This run uses the IHP SG13G2 PDK with a modified .lib file. The gates' delay, capacitance and power values were changed, so the results differ from those of the original IHP SG13G2. The other PDK files (.lef, .gds, wire RC) are unchanged.

[src/rtl/johnson_counter_if.sv]
// johnson_counter_if
//   Output bundle of the Johnson counter.
//   q       : counter state, straight from the ring flip-flops
//   phase   : binary index 0..2*WIDTH-1 of q
//   wrap    : high while q is the last state of the period
//   illegal : high while q holds a non-Johnson code
//   Modports: master (counter drives), slave (downstream decode/monitor reads).
interface johnson_counter_if #(
    parameter int WIDTH = 3,
    parameter int PW    = $clog2(2*WIDTH)
);
    logic [WIDTH-1:0] q;
    logic [PW-1:0]    phase;
    logic             wrap;
    logic             illegal;

    modport master (output q, output phase, output wrap, output illegal);
    modport slave  (input  q, input  phase, input  wrap, input  illegal);
endinterface

[src/rtl/johnson_counter.sv]
// johnson_counter
//   Free-running, self-correcting Johnson (twisted-ring) counter used as a
//   low-glitch phase/sequence generator. Period is 2*WIDTH states; adjacent
//   states differ in one bit.
//   clk : rising-edge clock
//   rst : asynchronous active-low reset (0 = reset, q cleared at once)
//   bus : master side of johnson_counter_if (q, phase, wrap, illegal)
//
//   state (WIDTH=3) | meaning
//   000             | phase 0, reset / restart point
//   001, 011, 111   | phases 1..3, ones filling from the LSB
//   110             | phase 4, zeros filling from the LSB
//   100             | phase 5, last state of the period (wrap)
//   010, 101        | illegal, flushed to 000 on the next edge
module johnson_counter #(
    parameter int WIDTH = 3,
    parameter int PW    = $clog2(2*WIDTH)
) (
    input  logic                  clk,
    input  logic                  rst,
    johnson_counter_if.master     bus
);

    logic [WIDTH-1:0] q_r;
    logic [WIDTH-1:0] q_nxt;
    logic [PW-1:0]    phase_c;
    logic             legal_c;

    // Johnson code for phase k: k ones from the LSB for k<=WIDTH,
    // otherwise ones above (k-WIDTH) low zeros.
    function automatic logic [WIDTH-1:0] code_of(input int k);
        logic [WIDTH-1:0] c;
        c = '0;
        for (int i = 0; i < WIDTH; i++) begin
            if (k <= WIDTH) c[i] = (i < k);
            else            c[i] = (i >= k - WIDTH);
        end
        return c;
    endfunction

    // Legality and phase come from one compare against every legal code, so an
    // illegal code reads as phase 0 without extra gating.
    always_comb begin
        phase_c = '0;
        legal_c = 1'b0;
        for (int k = 0; k < 2*WIDTH; k++) begin
            if (q_r == code_of(k)) begin
                legal_c = 1'b1;
                phase_c = PW'(k);
            end
        end
    end

    // Illegal codes jump straight to 000 so recovery is always a single cycle,
    // never a multi-cycle wander through other illegal codes.
    always_comb begin
        q_nxt = '0;
        if (legal_c) q_nxt = {q_r[WIDTH-2:0], ~q_r[WIDTH-1]};
    end

    always_ff @(posedge clk or negedge rst) begin
        if (!rst) q_r <= '0;
        else      q_r <= q_nxt;
    end

    assign bus.q       = q_r;
    assign bus.phase   = phase_c;
    assign bus.wrap    = (q_r == {1'b1, {(WIDTH-1){1'b0}}});
    assign bus.illegal = ~legal_c;

endmodule

[src/flat_wrapper.sv]
// flat-port wrapper written by rule: the top's interface ports become plain ports
module johnson_counter_flat 
#(
    parameter int WIDTH = 3,
    parameter int PW    = $clog2(2*WIDTH)
)
  (clk, rst, bus_q, bus_phase, bus_wrap, bus_illegal);
  johnson_counter_if #(.WIDTH(WIDTH), .PW(PW)) bus_i ();
  input  logic clk;
  input  logic rst;
  output wire logic [$bits(bus_i.q)-1:0] bus_q;
  output wire logic [$bits(bus_i.phase)-1:0] bus_phase;
  output wire logic [$bits(bus_i.wrap)-1:0] bus_wrap;
  output wire logic [$bits(bus_i.illegal)-1:0] bus_illegal;
  assign bus_q = bus_i.q;
  assign bus_phase = bus_i.phase;
  assign bus_wrap = bus_i.wrap;
  assign bus_illegal = bus_i.illegal;
  johnson_counter #(.WIDTH(WIDTH), .PW(PW)) u_core (.clk(clk), .rst(rst), .bus(bus_i));
endmodule
[config.mk]
export PLATFORM = ihp-sg13g2
export DESIGN_NAME = johnson_counter_flat
export DESIGN_NICKNAME = d
export VERILOG_FILES = /design/src/rtl/johnson_counter_if.sv /design/src/rtl/johnson_counter.sv /design/src/flat_wrapper.sv
export SDC_FILE = /design/constraint.sdc
export NUM_CORES = 1
export LEC_CHECK = 0
export BUFFER_PORTS_ARGS = -buffer_cell sg13g2_buf_2
export CORE_AREA = 20 20 83 86
export CTS_BUF_LIST = sg13g2_buf_4
export DETAILED_ROUTE_END_ITERATION = 10
export DIE_AREA = 0 0 103 106
export GPL_TIMING_DRIVEN = 0
export LIB_FILES = /design/modified/sg13g2_stdcell_typ_1p20V_25C.lib
export MAX_ROUTING_LAYER = Metal4
export PLACE_DENSITY = 0.3
export SLEW_MARGIN = 20
export SYNTH_ARGS = -nofsm -noshare
export SYNTH_HDL_FRONTEND = slang
export SYNTH_SLANG_ARGS = --single-unit
[constraint.sdc]
create_clock -name clk -period 0.8 [get_ports clk]
set_input_delay 0.16 -clock clk [delete_from_list [all_inputs] [get_ports clk]]
set_output_delay 0.16 -clock clk [all_outputs]
set_load 0.1 [all_outputs]
[ihp-sg13g2_excerpts/config.mk]
# Excerpt of ihp-sg13g2/config.mk
# The design's config.mk overrides what is set with ?=.
export DONT_USE_CELLS += \
sg13g2_lgcp_1 \
sg13g2_sighold \
sg13g2_slgcp_1 \
sg13g2_dfrbp_2
export CORE_MARGIN ?= 17.5
export PLACE_DENSITY ?= 0.65
export MIN_ROUTING_LAYER    ?= Metal2
export MAX_ROUTING_LAYER    ?= Metal5
[ihp-sg13g2_excerpts/tech.lef]
# Excerpt of ihp-sg13g2/lef/sg13g2_tech.lef
LAYER Metal1
  TYPE ROUTING ;
  DIRECTION HORIZONTAL ;
  PITCH 0.42 ;
  WIDTH 0.16 ;
END Metal1
LAYER Metal2
  TYPE ROUTING ;
  DIRECTION VERTICAL ;
  PITCH 0.48 ;
  WIDTH 0.20 ;
END Metal2
LAYER Metal3
  TYPE ROUTING ;
  DIRECTION HORIZONTAL ;
  PITCH 0.42 ;
  WIDTH 0.20 ;
END Metal3
LAYER Metal4
  TYPE ROUTING ;
  DIRECTION VERTICAL ;
  PITCH 0.48 ;
  WIDTH 0.20 ;
END Metal4
LAYER Metal5
  TYPE ROUTING ;
  DIRECTION HORIZONTAL ;
  PITCH 0.42 ;
  WIDTH 0.20 ;
END Metal5
# Excerpt of ihp-sg13g2/lef/sg13g2_stdcell.lef
SITE CoreSite
  CLASS CORE ;
  SIZE 0.48 BY 3.78 ;
END CoreSite
[ihp-sg13g2_excerpts/setRC.tcl]
# Excerpt of ihp-sg13g2/setRC.tcl
# kohm/um and pF/um, for estimates until the routed wires are extracted.
set_layer_rc -layer Metal2 -resistance 2.53519E-03 -capacitance 1.69121E-04
set_layer_rc -layer Metal3 -resistance 1.54329E-03 -capacitance 1.82832E-04
set_layer_rc -layer Metal4 -resistance 6.31424E-04 -capacitance 1.66454E-04
set_layer_rc -layer Metal5 -resistance 6.84051E-04 -capacitance 8.57431E-05
set_wire_rc -signal -resistance 2.07259E-03 -capacitance 1.73072E-04
set_wire_rc -clock -resistance 2.48603E-03 -capacitance 1.44812E-04
[ihp-sg13g2_excerpts/modified/cells.lib]
/* modified .lib: these are not the original PDK's values */
/* An excerpt, not the whole library; the values are the modified ones that the flow read. Cells:
   for some kinds of gate, the type with the most total area after synthesis of run 1. It also
   covers part of the worst setup path after layout of run 1. Some of that path's arcs have their
   delay table, with only the index points near the path's slews and loads. Further tables are
   examples, with their first few index points only. Other cells, attributes and tables are omitted.
   */
/* /design/modified/sg13g2_stdcell_typ_1p20V_25C.lib (modified) */
library (sg13g2_stdcell_typ_1p20V_25C) {
  delay_model : table_lookup;
  capacitive_load_unit (1,pf);
  leakage_power_unit : "1pW";
  time_unit : "1ns";
  voltage_unit : "1V";
  nom_voltage : 1.2;
  power_lut_template (POWER_7x7ds1) {
    variable_1 : input_transition_time;
    variable_2 : total_output_net_capacitance;
  }
  lu_table_template (TIMING_DELAY_7x7ds1) {
    variable_1 : input_net_transition;
    variable_2 : total_output_net_capacitance;
  }
  power_lut_template (passive_POWER_7x1ds1) {
    variable_1 : input_transition_time;
  }
  cell (sg13g2_a21oi_1) {
    area : 9.072;
    cell_leakage_power : 127.069;
    pin (Y) {
      direction : "output";
      function : "!((A1*A2)+B1)";
      max_capacitance : 0.3;
      timing () {
        related_pin : "A1";
        timing_sense : negative_unate;
        timing_type : combinational;
        cell_rise (TIMING_DELAY_7x7ds1) {
          index_1 ("0.0186, 0.0966, 0.174");
          index_2 ("0.001, 0.0234, 0.039");
          values ( \
            "0.0295534, 0.112583, 0.169304", \
            "0.0457681, 0.133032, 0.19002", \
            "0.0546441, 0.150225, 0.207938" \
          );
        }
      }
    }
    pin (A1) {
      direction : "input";
      capacitance : 0.00319476;
      rise_capacitance : 0.00316508;
      fall_capacitance : 0.00322444;
    }
    pin (A2) {
      direction : "input";
      capacitance : 0.00323246;
      rise_capacitance : 0.00328157;
      fall_capacitance : 0.00318335;
    }
    pin (B1) {
      direction : "input";
      capacitance : 0.00305099;
      rise_capacitance : 0.00312573;
      fall_capacitance : 0.00297626;
    }
  }
  cell (sg13g2_and2_1) {
    area : 9.072;
    cell_leakage_power : 184.397;
    pin (X) {
      direction : "output";
      function : "(A*B)";
      max_capacitance : 0.3;
      timing () {
        related_pin : "A";
        timing_sense : positive_unate;
        timing_type : combinational;
        cell_rise (TIMING_DELAY_7x7ds1) {
          index_1 ("0.0186, 0.0966, 0.174");
          index_2 ("0.001, 0.0234, 0.039");
          values ( \
            "0.0689494, 0.140485, 0.185936", \
            "0.102427, 0.174975, 0.220347", \
            "0.124395, 0.197803, 0.24341" \
          );
        }
      }
      internal_power () {
        related_pin : "B";
        rise_power (POWER_7x7ds1) {
          index_1 ("0.0186, 0.0966, 0.174");
          index_2 ("0.001, 0.0234");
          values ( \
            "0.00778735, 0.00818844", \
            "0.00754167, 0.00790071", \
            "0.00749691, 0.0077962" \
          );
        }
      }
    }
    pin (A) {
      direction : "input";
      capacitance : 0.00325448;
      rise_capacitance : 0.00325679;
      fall_capacitance : 0.00325215;
    }
    pin (B) {
      direction : "input";
      capacitance : 0.00324623;
      rise_capacitance : 0.00331456;
      fall_capacitance : 0.00317791;
    }
  }
  cell (sg13g2_buf_2) {
    area : 9.072;
    pin (X) {
      direction : "output";
      function : "A";
      max_capacitance : 0.6;
      timing () {
        related_pin : "A";
        timing_sense : positive_unate;
        timing_type : combinational;
        cell_rise (TIMING_DELAY_7x7ds1) {
          index_1 ("0.0186, 0.0966");
          index_2 ("0.0468, 0.078, 0.1296");
          values ( \
            "0.0921275, 0.124076, 0.1766", \
            "0.120248, 0.152161, 0.204649" \
          );
        }
      }
    }
    pin (A) {
      direction : "input";
      capacitance : 0.00295976;
      rise_capacitance : 0.00300919;
      fall_capacitance : 0.00291034;
    }
  }
  cell (sg13g2_dfrbpq_1) {
    area : 48.9888;
    cell_leakage_power : 980.191;
    pin (Q) {
      direction : "output";
      function : "IQ";
      max_capacitance : 0.3;
      timing () {
        related_pin : "CLK";
        timing_sense : non_unate;
        timing_type : rising_edge;
        cell_rise (TIMING_DELAY_7x7ds1) {
          index_1 ("0.0186, 0.0966");
          index_2 ("0.0234, 0.039");
          values ( \
            "0.124071, 0.148328", \
            "0.145433, 0.169755" \
          );
        }
      }
    }
    pin (CLK) {
      direction : "input";
      capacitance : 0.00420991;
      rise_capacitance : 0.00451341;
      fall_capacitance : 0.00385583;
      internal_power () {
        rise_power (passive_POWER_7x1ds1) {
          index_1 ("0.0186, 0.0966, 0.174");
          values ( \
            "0.0114887, 0.0110869, 0.0111144" \
          );
        }
      }
    }
    pin (D) {
      direction : "input";
      capacitance : 0.00215782;
      rise_capacitance : 0.00214249;
      fall_capacitance : 0.00217317;
    }
    pin (RESET_B) {
      direction : "input";
      capacitance : 0.00773172;
      rise_capacitance : 0.00774682;
      fall_capacitance : 0.00771914;
    }
    ff (IQ,IQN) {
      clear : "RESET_B'";
      clocked_on : "CLK";
      next_state : "D";
    }
  }
  cell (sg13g2_inv_1) {
    area : 5.4432;
    cell_leakage_power : 86.3144;
    pin (Y) {
      direction : "output";
      function : "!(A)";
      max_capacitance : 0.3;
      timing () {
        related_pin : "A";
        timing_sense : negative_unate;
        timing_type : combinational;
        cell_rise (TIMING_DELAY_7x7ds1) {
          index_1 ("0.0186, 0.0966, 0.174");
          index_2 ("0.001, 0.0234");
          values ( \
            "0.0117219, 0.0483912", \
            "0.022705, 0.072606", \
            "0.0281918, 0.0917871" \
          );
        }
      }
    }
    pin (A) {
      direction : "input";
      capacitance : 0.00312552;
      rise_capacitance : 0.00318193;
      fall_capacitance : 0.00306912;
    }
  }
  cell (sg13g2_mux2_2) {
    area : 19.9584;
    cell_leakage_power : 569.097;
    pin (X) {
      direction : "output";
      function : "(!S*A0)+(S*A1)";
      max_capacitance : 0.6;
      timing () {
        related_pin : "A0";
        timing_sense : positive_unate;
        timing_type : combinational;
        cell_rise (TIMING_DELAY_7x7ds1) {
          index_1 ("0.0186, 0.0966");
          index_2 ("0.001, 0.0468");
          values ( \
            "0.0729092, 0.135887", \
            "0.103428, 0.166768" \
          );
        }
      }
      internal_power () {
        related_pin : "S";
        rise_power (POWER_7x7ds1) {
          index_1 ("0.0186, 0.0966");
          index_2 ("0.001, 0.0468");
          values ( \
            "0.0196336, 0.020813", \
            "0.0195837, 0.0206798" \
          );
        }
      }
    }
    pin (A0) {
      direction : "input";
      capacitance : 0.00404724;
      rise_capacitance : 0.00410486;
      fall_capacitance : 0.0039896;
    }
    pin (A1) {
      direction : "input";
      capacitance : 0.00419789;
      rise_capacitance : 0.00425572;
      fall_capacitance : 0.00414006;
    }
    pin (S) {
      direction : "input";
      capacitance : 0.00736158;
      rise_capacitance : 0.00742936;
      fall_capacitance : 0.0072938;
    }
  }
  cell (sg13g2_nor2b_1) {
    area : 9.072;
    cell_leakage_power : 199.295;
    pin (Y) {
      direction : "output";
      function : "!(A+!B_N)";
      max_capacitance : 0.3;
    }
    pin (A) {
      direction : "input";
      capacitance : 0.00289425;
      rise_capacitance : 0.00296741;
      fall_capacitance : 0.00282108;
    }
    pin (B_N) {
      direction : "input";
      capacitance : 0.00224327;
      rise_capacitance : 0.00227317;
      fall_capacitance : 0.00221338;
    }
  }
  cell (sg13g2_nor2b_2) {
    area : 12.7008;
    pin (Y) {
      direction : "output";
      function : "!(A+!B_N)";
      max_capacitance : 0.6;
      timing () {
        related_pin : "B_N";
        timing_sense : positive_unate;
        timing_type : combinational;
        cell_rise (TIMING_DELAY_7x7ds1) {
          index_1 ("0.0186, 0.0966");
          index_2 ("0.001, 0.0468, 0.078");
          values ( \
            "0.0471344, 0.128389, 0.182268", \
            "0.0699504, 0.151276, 0.205326" \
          );
        }
      }
    }
    pin (A) {
      direction : "input";
      capacitance : 0.00561493;
      rise_capacitance : 0.0057697;
      fall_capacitance : 0.00546018;
    }
    pin (B_N) {
      direction : "input";
      capacitance : 0.00265367;
      rise_capacitance : 0.00269777;
      fall_capacitance : 0.00260956;
    }
  }
  cell (sg13g2_o21ai_1) {
    area : 9.072;
    cell_leakage_power : 183.628;
    pin (Y) {
      direction : "output";
      function : "!((A1+A2)*B1)";
      max_capacitance : 0.3;
      timing () {
        related_pin : "A1";
        timing_sense : negative_unate;
        timing_type : combinational;
        cell_rise (TIMING_DELAY_7x7ds1) {
          index_1 ("0.0186, 0.0966, 0.174");
          index_2 ("0.001, 0.0234");
          values ( \
            "0.0521364, 0.174429", \
            "0.0743717, 0.199705", \
            "0.0888295, 0.221337" \
          );
        }
      }
    }
    pin (A1) {
      direction : "input";
      capacitance : 0.00374242;
      rise_capacitance : 0.00384524;
      fall_capacitance : 0.0036396;
    }
    pin (A2) {
      direction : "input";
      capacitance : 0.00370807;
      rise_capacitance : 0.00391557;
      fall_capacitance : 0.00350056;
    }
    pin (B1) {
      direction : "input";
      capacitance : 0.00356269;
      rise_capacitance : 0.00366258;
      fall_capacitance : 0.0034628;
    }
  }
  cell (sg13g2_xnor2_1) {
    area : 14.5152;
    cell_leakage_power : 200.61;
    pin (Y) {
      direction : "output";
      function : "!(A^B)";
      max_capacitance : 0.3;
      timing () {
        related_pin : "A";
        timing_sense : non_unate;
        timing_type : combinational;
        cell_rise (TIMING_DELAY_7x7ds1) {
          index_1 ("0.0186, 0.0966");
          index_2 ("0.001, 0.0234");
          values ( \
            "0.0435169, 0.149132", \
            "0.0655502, 0.174866" \
          );
        }
      }
    }
    pin (A) {
      direction : "input";
      capacitance : 0.00832025;
      rise_capacitance : 0.00836937;
      fall_capacitance : 0.00827113;
    }
    pin (B) {
      direction : "input";
      capacitance : 0.0075307;
      rise_capacitance : 0.00756222;
      fall_capacitance : 0.00749917;
    }
  }
}
(results with the modified .lib)
Yosys cells after proc, flatten, opt, wreduce, memory -nomap -nowiden. Cells that the tools add are included.

Flip-flop bits (word level): 3. Input port bits: 2. Output and inout bits: 8. Word-level logic and storage cells: 21.

Equality and inequality tests: 5. Muxes and demuxes: 12. Bitwise operators: 2. Reduce and logical (&&, ||, !) cells: 1.

Operators by type and width (count): equality test 3 bit, second input constant (3); two-way mux 3 bit (3); two-way mux 1 bit (7); two-way mux 2 bit (2); equality test 3 x 1 -> 1 bit, second input constant (1); equality test 3 x 2 -> 1 bit, second input constant (1); logical NOT 3 bit (1); inverter 1 bit (2).

Depth between registers and ports, before layout. Gate-level depths: netlist of run 1.

Depth after elaboration: 8. Mapped depth: 2. Depth with buffers taken out: 2.

Worst setup path after synthesis of run 1. OpenSTA, ideal clock, no wires.

Kind: reg2out. Start point: register u_core.q_r[2], in the netlist u_core.bus.q[2]. End point: output bus_wrap. Data arrival time: 783 ps. Path slack: -143 ps. Stages on the path, launching flop included: 3. Path buffers: 0. Cell sequence: dfrbpq_1 > nor2b_2 > and2_1.

Word-level cells in the longest chain between the ends: 1.

RTL lines: start: declaration (RTL line johnson_counter.sv:24) `logic [WIDTH-1:0] q_r;`; start signal: assignment (RTL line johnson_counter.sv:63) `else q_r <= q_nxt;`; equality test 3 bit (RTL line johnson_counter.sv:68) `assign bus.wrap = (q_r == {1'b1, {(WIDTH-1){1'b0}}});`; end: declaration (RTL line flat_wrapper.sv:13) `output wire logic [$bits(bus_i.wrap)-1:0] bus_wrap;`.

No other way between the ends.

Final worst setup path of run 1.
Start point: register u_core.q_r[2], in the netlist u_core.bus.q[2]. End point: output bus_phase[0].

Word-level cells in the longest chain between the ends: 6. Elaborated cells between the ends (all ways): 10. Classes of those cells: 5 x eq/ne; 5 x mux.

RTL lines: equality test 3 x 1 -> 1 bit (RTL line johnson_counter.sv:47) `if (q_r == code_of(k)) begin`; two-way mux 1 bit (RTL line johnson_counter.sv:47); two-way mux 2 bit (2 in a row) (RTL line johnson_counter.sv:47); two-way mux 3 bit (RTL line johnson_counter.sv:47); two-way mux 3 bit * (RTL line johnson_counter.sv:47); end: declaration (RTL line flat_wrapper.sv:12) `output wire logic [$bits(bus_i.phase)-1:0] bus_phase;`.

Mark *: on every way between the ends. The rest lies on a longest branch, timed or not.

Use of the excerpt's cells after synthesis of run 1.
Instances and area: dfrbpq_1 (count 3, area 147.0 µm²); mux2_2 (count 2, area 39.9 µm²); and2_1 (count 2, area 18.1 µm²); nor2b_1 (count 2, area 18.1 µm²); xnor2_1 (count 1, area 14.5 µm²); nor2b_2 (count 1, area 12.7 µm²); inv_1 (count 2, area 10.9 µm²); a21oi_1 (count 1, area 9.1 µm²); o21ai_1 (count 1, area 9.1 µm²); types not in the excerpt (1) (count 1, area 7.3 µm²); total (count 16, area 286.7 µm²).

Slew, load and delay along the final worst setup path of run 1. Loads are pin plus wire capacitance. Wire resistance can move a delay away from a plain table lookup.

Kind: reg2out. Clock arrival at the launching flip-flop: 0.1113 ns.

Arcs: dfrbpq_1 (arc CLK to Q, edges rise to rise, wire delay to the input 0.0000 ns, slew at the input 0.0210 ns, load 0.0331 pF, cell delay 0.1397 ns); nor2b_2 (arc B_N to Y, edges rise to rise, wire delay to the input 0.0000 ns, slew at the input 0.0782 ns, load 0.0177 pF, cell delay 0.0941 ns); mux2_2 (arc A0 to X, edges rise to rise, wire delay to the input 0.0001 ns, slew at the input 0.0559 ns, load 0.0036 pF, cell delay 0.0912 ns); buf_2 (arc A to X, edges rise to rise, wire delay to the input 0.0000 ns, slew at the input 0.0257 ns, load 0.1041 pF, cell delay 0.1519 ns).

Data arrival time: 0.5902 ns. Data required time: 0.6400 ns. Path slack: 0.0498 ns.

(results with the modified .lib)
==> results of run 1 <==
==> stage by stage <==
step	TNS [ns]	setup WS (ns)	hold WS [ns]	utilization
after detailed placement	0	0.137	0.191	0.0995
after floorplan	-0.0275	-0.0275	0.214	-
final	0	0.0498	0.171	0.116
after global placement	0	0.130	0.195	0.0995
after global routing	0	0.00864	0.169	0.116
after CTS	0	0.0157	0.169	0.115
==> report_power, final <==
| group | switching, mW | internal, mW |
|---|---|---|
| sequential | 0 | 0.205 |
| clock | 0.0638 | 0.261 |
| combinational | 0.00231 | 0.00184 |
==> Yosys cell counts <==
cell	count
o21ai_1	1
xnor2_1	1
and2_1	2
nor2b_1	2
nor2b_2	1
inv_1	2
a21oi_1	1
nor2_1	1
dfrbpq_1	3
mux2_2	2
==> layer usage <==
layer | GRT usage | vias up
Metal5 | - | -
Metal4 | 0 | 0
Metal3 | 0.0227 | 0
Metal2 | 0.0179 | 66
Metal1 | - | 79
==> worst max-delay path: stages (launching register included) <==
cell and delay, ns:
dfrbpq_1 0.14, nor2b_2 0.09, mux2_2 0.09, buf_2 0.15
==> logic make-up (layout without fill, tap and decap cells) <==
logic type      Yosys count  in the layout  synth area share
flops                     3              3             0.513
buf+inv                   2             15            0.0380
simple gates              6              6             0.196
mux                       2              2             0.139
xor+xnor                  1              1            0.0506
compound gates            2              2            0.0633
==> area by class of cell <==
cell class / count / area, um2 / area share
clock buffer: 4 / 58.1 / 0.132
inverter: 2 / 10.9 / 0.0248
multi-input combinational: 11 / 136 / 0.310
sequential: 3 / 147 / 0.335
timing repair buffer: 9 / 87.1 / 0.198
==> worst max-delay path by stage <==
| stage | endpoint | slack [ns] | cells past startpoint |
|---|---|---|---|
| detailed placement | bus_wrap | 0.14 | 3 |
| global route | bus_phase[0] | 0.009 | 3 |
| global placement | bus_wrap | 0.13 | 3 |
| finish | bus_phase[0] | 0.05 | 3 |
| CTS | bus_wrap | 0.02 | 3 |
| floorplan | bus_wrap | -0.03 | 2 |
==> repair_timing <==
item                                    CTS  global route
resized for setup                         0             1
hold buffers                              0             0
endpoints found under the setup margin    0             1
==> layout by cell type (no fill, tap or decap) <==
cell type	Yosys	final
a21oi_1	1	1
and2_2	0	2
xnor2_1	1	1
dfrbpq_1	3	3
mux2_2	2	2
nor2b_2	1	2
buf_4	0	5
nor2_1	1	1
buf_2	0	8
o21ai_1	1	1
inv_1	2	2
nor2b_1	2	1
==> metrics.md, run 1 <==
| Metric | Value |
|---|---|
| Status | `finished clean` |
| Max-fanout violation count | `0` |
| Port buffer count | `9` |
| Reg2reg path depth | `2` |
| Synth top area share | `0.513` |
| Worst setup EP type | `output pin` |
| Mapped Avg Cell Area | `17.9 um2` |
| Finished Layout Cells | `29` |
| DR iter-0 viols | `21` |
| DR DRC count | `0` |
| Maximum VDD drop | `1.49 mV` |
| Tot GR Track Use | `0.0146` |
| Layout area overhead | `53.2%` |
| Metal3 wire length | `473 um` |
| Final setup fails | `0` |
| Worst slew margin | `0.937` |
| Peak Freq | `1330 MHz` |
| CTS root buf | `buf_4` |
| Core Region | `3770 um2` |
| DIE HEIGHT | `106 um` |
| Inst Count DP | `25` |
| Clk slew on worst S/H paths | `0.02 ns` |
| Post-route cell area | `439 um2` |
| Clock skew | `0.000605 ns` |
| Crit Path Class | `reg -> out` |
| Crit path launch type | `flop` |
| Max reg flops | `3` |
| GRT overflow | `0` |
| Pin count of the biggest net entering global routing | `8` |
| CP arrival | `0.59 ns` |
| Initial core utilization | `0.0760` |
| FP Rows | `16` |
| Min-Delay Path Class | `in -> async` |
| Antenna viol nets, final | `0` |
| Critical Path RT | `0.64 ns` |
| Final Hold Vio Count | `0` |
| Max Used Layer | `Metal3` |
| DRT Pass-1 Iters | `2` |
| Worst Setup SP | `u_core.bus.q[2]` |
| Max clock buf depth | `2` |
| Reg2reg start | `u_core.bus.q[2]` |
| Ports | `10` |
| Post-Syn Nets | `18` |
| Post-Syn Area | `287 um2` |
| RSZ-0062 raised after global routing | `no` |
| Post-synthesis sequential area ratio | `0.513` |
| Yosys cell types | `10` |
| Cell count after synthesis | `16` |
| Placer Congestion | `0.622` |
| Antenna diode count | `0` |
| Tap cells | `0` |
| Tmin final | `0.750 ns` |
| Critical R2R Capture | `u_core.bus.q[1]` |
| DP Area | `376 um2` |
| Synth warn | `1` |
| Avg WL per Cell | `23.6 um` |
| Chip Width | `103 um` |
| R2R Setup Slk | `0.48 ns` |
| Metal4 wire length | `0 um` |
| Initial antenna violation count | `0` |
| Post-Route WL | `685 um` |
| Final worst-path cycle share | `0.938` |
| Max Cap Viol | `0` |
| First-pass GRT wire length | `1.07 mm` |
| P per Cell Area | `1220 nW/um2` |
| Ratio of cells with drive above 1 in the final layout | `0.655` |
| CTS Sinks | `3` |
| Post-CTS Setup Inserts | `0` |
| H-Tree Depth | `1` |
| Top cell type by total area after synthesis | `dfrbpq_1` |
| Metal2 WL | `212 um` |
| Hpwl dp | `545 um` |
| Area contributors post-synth | `dfrbpq_1, mux2_2, and2_1` |
| Via/cell ratio | `5.00` |
| Vias in the first global route | `168` |
| Vias | `145` |
| Total CTS buffers | `3` |
| Pleak | `294 nW` |
| Final number of max-transition violations | `0` |
| Worst-margin pin slew | `0.159 ns` |
| Worst-skew pair later-pin latency | `0.11 ns` |
| Fin nets | `32` |
| Crit-path max FO | `7` |
| Pwr Total | `0.534 mW` |
| Die Area | `10,900 um2` |
| Layout fillers | `286` |
| TritonCTS clock tree | `built` |
| #FFs+latches synth | `3` |
Note: power is estimated with default switching activity, not from simulation.
==> inputs of run 2 (changes only) <==
Clock period 0.8 ns to 0.9 ns, I/O delays scaled along.
(results with the modified .lib)
==> run 2 against run 1 <==
Compared with the run above: register-to-register slack improved by 0.10 ns; hold slack better by 0.018 ns; die area unchanged; global-route usage increased by 0.16 points; final area shrank 2.1%; via count grew 4.1%; final cell count unchanged; largest power group unchanged; highest routed layer unchanged.
==> metrics.md, run 2 (synthesis gave the netlist of run 1 again) <==
| Metric | Value |
|---|---|
| Pleak | `294 nW` |
| Tot GR Track Use | `0.0162` |
| Internal power | `0.416 mW` |
| Pwr Total | `0.476 mW` |
| GRT overflow | `0` |
| CTS root buf | `buf_4` |
| Initial core utilization | `0.0760` |
| Hpwl dp | `549 um` |
| Post-CTS Resized | `0` |
| Flop pwr share | `0.383` |
| Final Hold Vio Count | `0` |
| Seq. cell area | `147 um2` |
| Critical Path RT | `0.72 ns` |
| Status | `finished clean` |
| Via/cell ratio | `5.21` |
| Die Area | `10,900 um2` |
| Final number of max-transition violations | `0` |
| Crit-path max FO | `7` |
| TritonCTS clock tree | `built` |
| DR iter-0 viols | `3` |
| Max-fanout violation count | `0` |
| Final setup fails | `0` |
| CTS Sinks | `3` |
| # hold bufs at CTS | `0` |
| Worst-margin pin slew | `0.162 ns` |
| Clk network pwr share | `0.609` |
| Fin nets | `32` |
| Comb pwr share | `0.008` |
| Vias in the first global route | `177` |
| DRT Pass-1 Iters | `2` |
| Ratio of cells with drive above 1 in the final layout | `0.621` |
| Initial antenna violation count | `0` |
| Antenna viol nets, final | `0` |
| Final worst-path cycle share | `0.882` |
| Post-CTS Setup Inserts | `0` |
| Layout area overhead | `50.0%` |
| Total CTS buffers | `3` |
| Post-Route WL | `693 um` |
| Placer Congestion | `0.626` |
| Sw frac | `0.125` |
| Peak Freq | `1260 MHz` |
| Worst setup EP type | `output pin` |
| Tmin final | `0.794 ns` |
| Clk slew on worst S/H paths | `0.02 ns` |
| Crit Path Class | `reg -> out` |
| Setup TNS | `0 ns` |
| P per Cell Area | `1110 nW/um2` |
| CP arrival | `0.61 ns` |
| Clock skew | `0.000281 ns` |
| DR DRC count | `0` |
| Port buffer count | `9` |
| Leading cell types in the layout, fill and taps excluded | `buf_2, buf_4, dfrbpq_1` |
| FP Rows | `16` |
| Avg WL per Cell | `23.9 um` |
| Chip Width | `103 um` |
| Tap cells | `0` |
| Crit path launch type | `flop` |
| Worst-skew pair later-pin latency | `0.11 ns` |
| Vias | `151` |
| Ports | `10` |
| Area of the multi-input gates | `132 um2` |
| Min-Delay Path Class | `in -> async` |
| Max clock buf depth | `2` |
| Maximum VDD drop | `2.99 mV` |
| H-Tree Depth | `1` |
| RSZ-0062 raised after global routing | `no` |
| Layout fillers | `289` |
| Pin count of the biggest net entering global routing | `8` |
| First-pass GRT wire length | `1.13 mm` |
| Antenna diode count | `0` |
| Most common cell after layout, fill and taps aside | `buf_2` |
| Core Region | `3770 um2` |
| DIE HEIGHT | `106 um` |
| Max Cap Viol | `0` |
| Worst slew margin | `0.936` |
| Sw power | `0.0595 mW` |
| Max reg flops | `3` |
==> run 2: changes by cell type in the layout (fill, tap and decap cells not counted) <==
| cell | change |
|---|---|
| buf_2 | +1 |
| buf_4 | -1 |
| nor2b_1 | +1 |
| nor2b_2 | -1 |
==> run 2: worst paths after layout <==
| kind | end | start | slack, ns | cells after the start |
|---|---|---|---|---|
| min in group clk | u_core.bus.q[0] | u_core.bus.q[2] | 0.19 | 1 |
| max in group asynchronous | u_core.bus.q[1] | rst | 0.70 | 1 |
| worst max register to register | u_core.bus.q[1] | u_core.bus.q[2] | 0.58 | 2 |
| worst max-delay path | bus_wrap | u_core.bus.q[2] | 0.11 | 3 |
| worst min register to register | u_core.bus.q[0] | u_core.bus.q[2] | 0.19 | 1 |
| worst min-delay path | u_core.bus.q[0] | rst | 0.19 | 1 |
==> run 2: area by class of cell <==
type,count,share of cell area
Sequential cell,3,0.342
Multi-Input combinational cell,11,0.308
Timing Repair Buffer,9,0.190
Clock buffer,4,0.135
Inverter,2,0.0253
==> run 2: routing by layer <==
metal	GRT usage	routed length [um]
Metal2	0.0189	218
Metal3	0.0260	474
Metal4	0	0
Metal5	-	0
==> run 2: critical path: stages (launching register included) <==
cell      delay (ns)
dfrbpq_1        0.14
nor2b_2         0.09
and2_2          0.11
buf_2           0.15
==> run 2: power by group through the flow <==
stage / Clock [mW] / Sequential [mW] / Combinational [mW]
2_1_floorplan: 0 / 0.183 / 0.00000303
3_3_place_gp: 0 / 0.183 / 0.00392
3_5_place_dp: 0 / 0.183 / 0.00378
4_1_cts: 0.294 / 0.182 / 0.00379
5_1_grt: 0.308 / 0.182 / 0.00400
6_report: 0.290 / 0.182 / 0.00374
==> run 2: metrics by stage <==
stage	instance area [um2]	setup slack, ns	util	cells	hold WS, ns
after floorplan	290	0.0140	-	16	0.234
after CTS	430	0.0998	0.114	29	0.190
after detailed placement	372	0.222	0.0986	25	0.186
after global routing	430	0.0715	0.114	29	0.189
final	430	0.106	0.114	29	0.189
after global placement	372	0.211	0.0986	25	0.194
==> inputs of run 3 (changes only) <==
Settings changed: ABC_AREA from default to 1, GPL_ROUTABILITY_DRIVEN from default to 0, REMOVE_ABC_BUFFERS from default to 1.
(results with the modified .lib)
==> run 3 against run 2 <==
Compared with the run above: non-clock buffer count unchanged; critical path depth increased by 2; clock skew about the same; final cell count increased by 6.9%; setup slack improved by 0.081 ns; total power about the same; critical path type unchanged; largest cell class unchanged.
==> metrics.md, run 3 <==
| Metric | Value |
|---|---|
| Status | `finished clean` |
| Post-Route WL | `795 um` |
| Layout fillers | `297` |
| Comb pwr share | `0.008` |
| Worst slew margin | `0.937` |
| Pin count of the biggest net entering global routing | `6` |
| Synth warn | `1` |
| Total CTS buffers | `3` |
| Crit Path Class | `reg -> out` |
| CP cell instances | `inv_2 > nor2_2 > inv_1 > a21oi_1 > buf_2` |
| Yosys cell types | `10` |
| TritonCTS clock tree | `built` |
| DRT Pass-1 Iters | `2` |
| Critical Path RT | `0.72 ns` |
| P per Cell Area | `1110 nW/um2` |
| Vias in the first global route | `166` |
| Post-CTS Setup Inserts | `0` |
| Flop pwr share | `0.384` |
| Worst setup EP type | `output pin` |
| Final Hold Vio Count | `0` |
| Crit-path max FO | `5` |
| Ports | `10` |
| Max reg flops | `3` |
| CP arrival | `0.53 ns` |
| Maximum VDD drop | `5.16 mV` |
| DR iter-0 viols | `9` |
| GR Util Metal2 | `0.0359` |
| Fin nets | `34` |
| # hold bufs at CTS | `0` |
| CP max stage cell | `buf_2` |
| Pleak | `290 nW` |
| #FFs+latches synth | `3` |
| Antenna diode count | `0` |
| Vias | `145` |
| Initial antenna violation count | `0` |
| Initial core utilization | `0.0764` |
| Peak Freq | `1400 MHz` |
| Internal power | `0.416 mW` |
| Inst Count DP | `27` |
| Synth top area share | `0.509` |
| FP Rows | `16` |
| Mapped Avg Cell Area | `16.0 um2` |
| Sw frac | `0.124` |
| Setup ws final | `0.187 ns` |
| Final setup fails | `0` |
| Sw power | `0.0591 mW` |
| Clock skew | `0.000342 ns` |
| Top cell type by total area after synthesis | `dfrbpq_1` |
| Max clock buf depth | `2` |
| Area of the multi-input gates | `107 um2` |
| RSZ-0062 raised after global routing | `no` |
| CTS Sinks | `3` |
| Final worst-path cycle share | `0.792` |
| Most common cell after layout, fill and taps aside | `buf_2` |
| H-Tree Depth | `1` |
| Post-synthesis sequential area ratio | `0.509` |
| DIE HEIGHT | `106 um` |
| Worst-margin pin slew | `0.159 ns` |
| Clk network pwr share | `0.608` |
| Metal3 Usage GRT | `0.0161` |
| Antenna viol nets, final | `0` |
| Tot GR Track Use | `0.0172` |
| Tap cells | `0` |
| Tmin final | `0.713 ns` |
| Core Region | `3770 um2` |
| Leading cell types in the layout, fill and taps excluded | `buf_2, buf_4, inv_1, a21oi_1, dfrbpq_1` |
| Post-CTS Resized | `0` |
| Crit path launch type | `flop` |
| Cell count after synthesis | `18` |
| Port buffer count | `9` |
| Primary FF master, synth | `dfrbpq_1` |
| Ratio of cells with drive above 1 in the final layout | `0.645` |
| CTS root buf | `buf_4` |
| Via/cell ratio | `4.68` |
| Delay of the slowest cell on the worst path | `0.16 ns` |
| Min-Delay Path Class | `in -> async` |
| GRT overflow | `0` |
| Clk slew on worst S/H paths | `0.02 ns` |
| Hpwl dp | `692 um` |
| GR Util Metal4 | `0` |
| GRT busiest layer | `Metal2` |
| Post-Syn Area | `288 um2` |
| Area contributors post-synth | `dfrbpq_1, a21oi_1, nor2_2` |
| Max Cap Viol | `0` |
| Avg WL per Cell | `25.6 um` |
| Max-fanout violation count | `0` |
| Layout area overhead | `48.4%` |
| Finished Layout Cells | `31` |
| Seq. cell area | `147 um2` |
| DR DRC count | `0` |
| Worst-skew pair later-pin latency | `0.11 ns` |
| Die Area | `10,900 um2` |
| Place WS | `0.289 ns` |
| First-pass GRT wire length | `1.25 mm` |
| Most instantiated cells after synthesis | `a21oi_1, dfrbpq_1, inv_1, nor2_1, nor2_2` |
| Chip Width | `103 um` |
| Final number of max-transition violations | `0` |
[run 3: power groups by stage]
stage / logic [mW] / registers, mW / clock network (mW)
floorplan: 0.00000278 / 0.183 / 0
global route: 0.00412 / 0.182 / 0.309
global placement: 0.00381 / 0.183 / 0
detailed placement: 0.00386 / 0.183 / 0
CTS: 0.00386 / 0.182 / 0.293
finish: 0.00379 / 0.182 / 0.289
[run 3: area by class of cell]
class,instances,share of cell area
clock buffer,4,0.136
sequential,3,0.343
inverter,5,0.0805
timing repair buffer,9,0.191
multi-input combinational,10,0.250
[run 3: layer usage]
| metal | wire (um) | up-vias |
|---|---|---|
| Metal1 | - | 85 |
| Metal2 | 486 | 60 |
| Metal3 | 308 | 0 |
| Metal4 | 0 | 0 |
| Metal5 | 0 | - |
[run 3: final timing paths]
path,startpoint,slack (ns),cells past startpoint,endpoint
setup reg to reg,u_core.bus.q[2],0.62,3,u_core.bus.q[1]
setup / recovery,u_core.bus.q[1],0.19,5,bus_illegal
hold / removal,rst,0.19,1,u_core.bus.q[2]
min in group clk,u_core.bus.q[2],0.19,1,u_core.bus.q[0]
max in group asynchronous,rst,0.70,1,u_core.bus.q[0]
hold reg to reg,u_core.bus.q[2],0.19,1,u_core.bus.q[0]
[run 3: metrics by stage]
stage	hold slack, ns	util	instance area [um2]	TNS (ns)	total power [mW]
global placement	0.192	0.0981	370	0	0.187
global route	0.191	0.113	428	0	0.495
floorplan	0.234	-	288	-0.175	0.183
finish	0.186	0.113	428	0	0.475
CTS	0.192	0.113	428	0	0.479
detailed placement	0.188	0.0981	370	0	0.187
[run 3: cells by family after synthesis]
logic type / Yosys count / share of synthesized area
AND/OR/NAND/NOR: 6 / 0.226
buffers and inverters: 5 / 0.119
AO/OA/AOI/OAI: 4 / 0.145
flip-flops: 3 / 0.509
[run 3: worst max-delay path: cells and delay by family (launching register included)]
| kind | cells | cell delay [ns] |
|---|---|---|
| AO/OA/AOI/OAI | 1 | 0.05 |
| AND/OR/NAND/NOR | 1 | 0.02 |
| buffers and inverters | 3 | 0.22 |
| flip-flops | 1 | 0.14 |
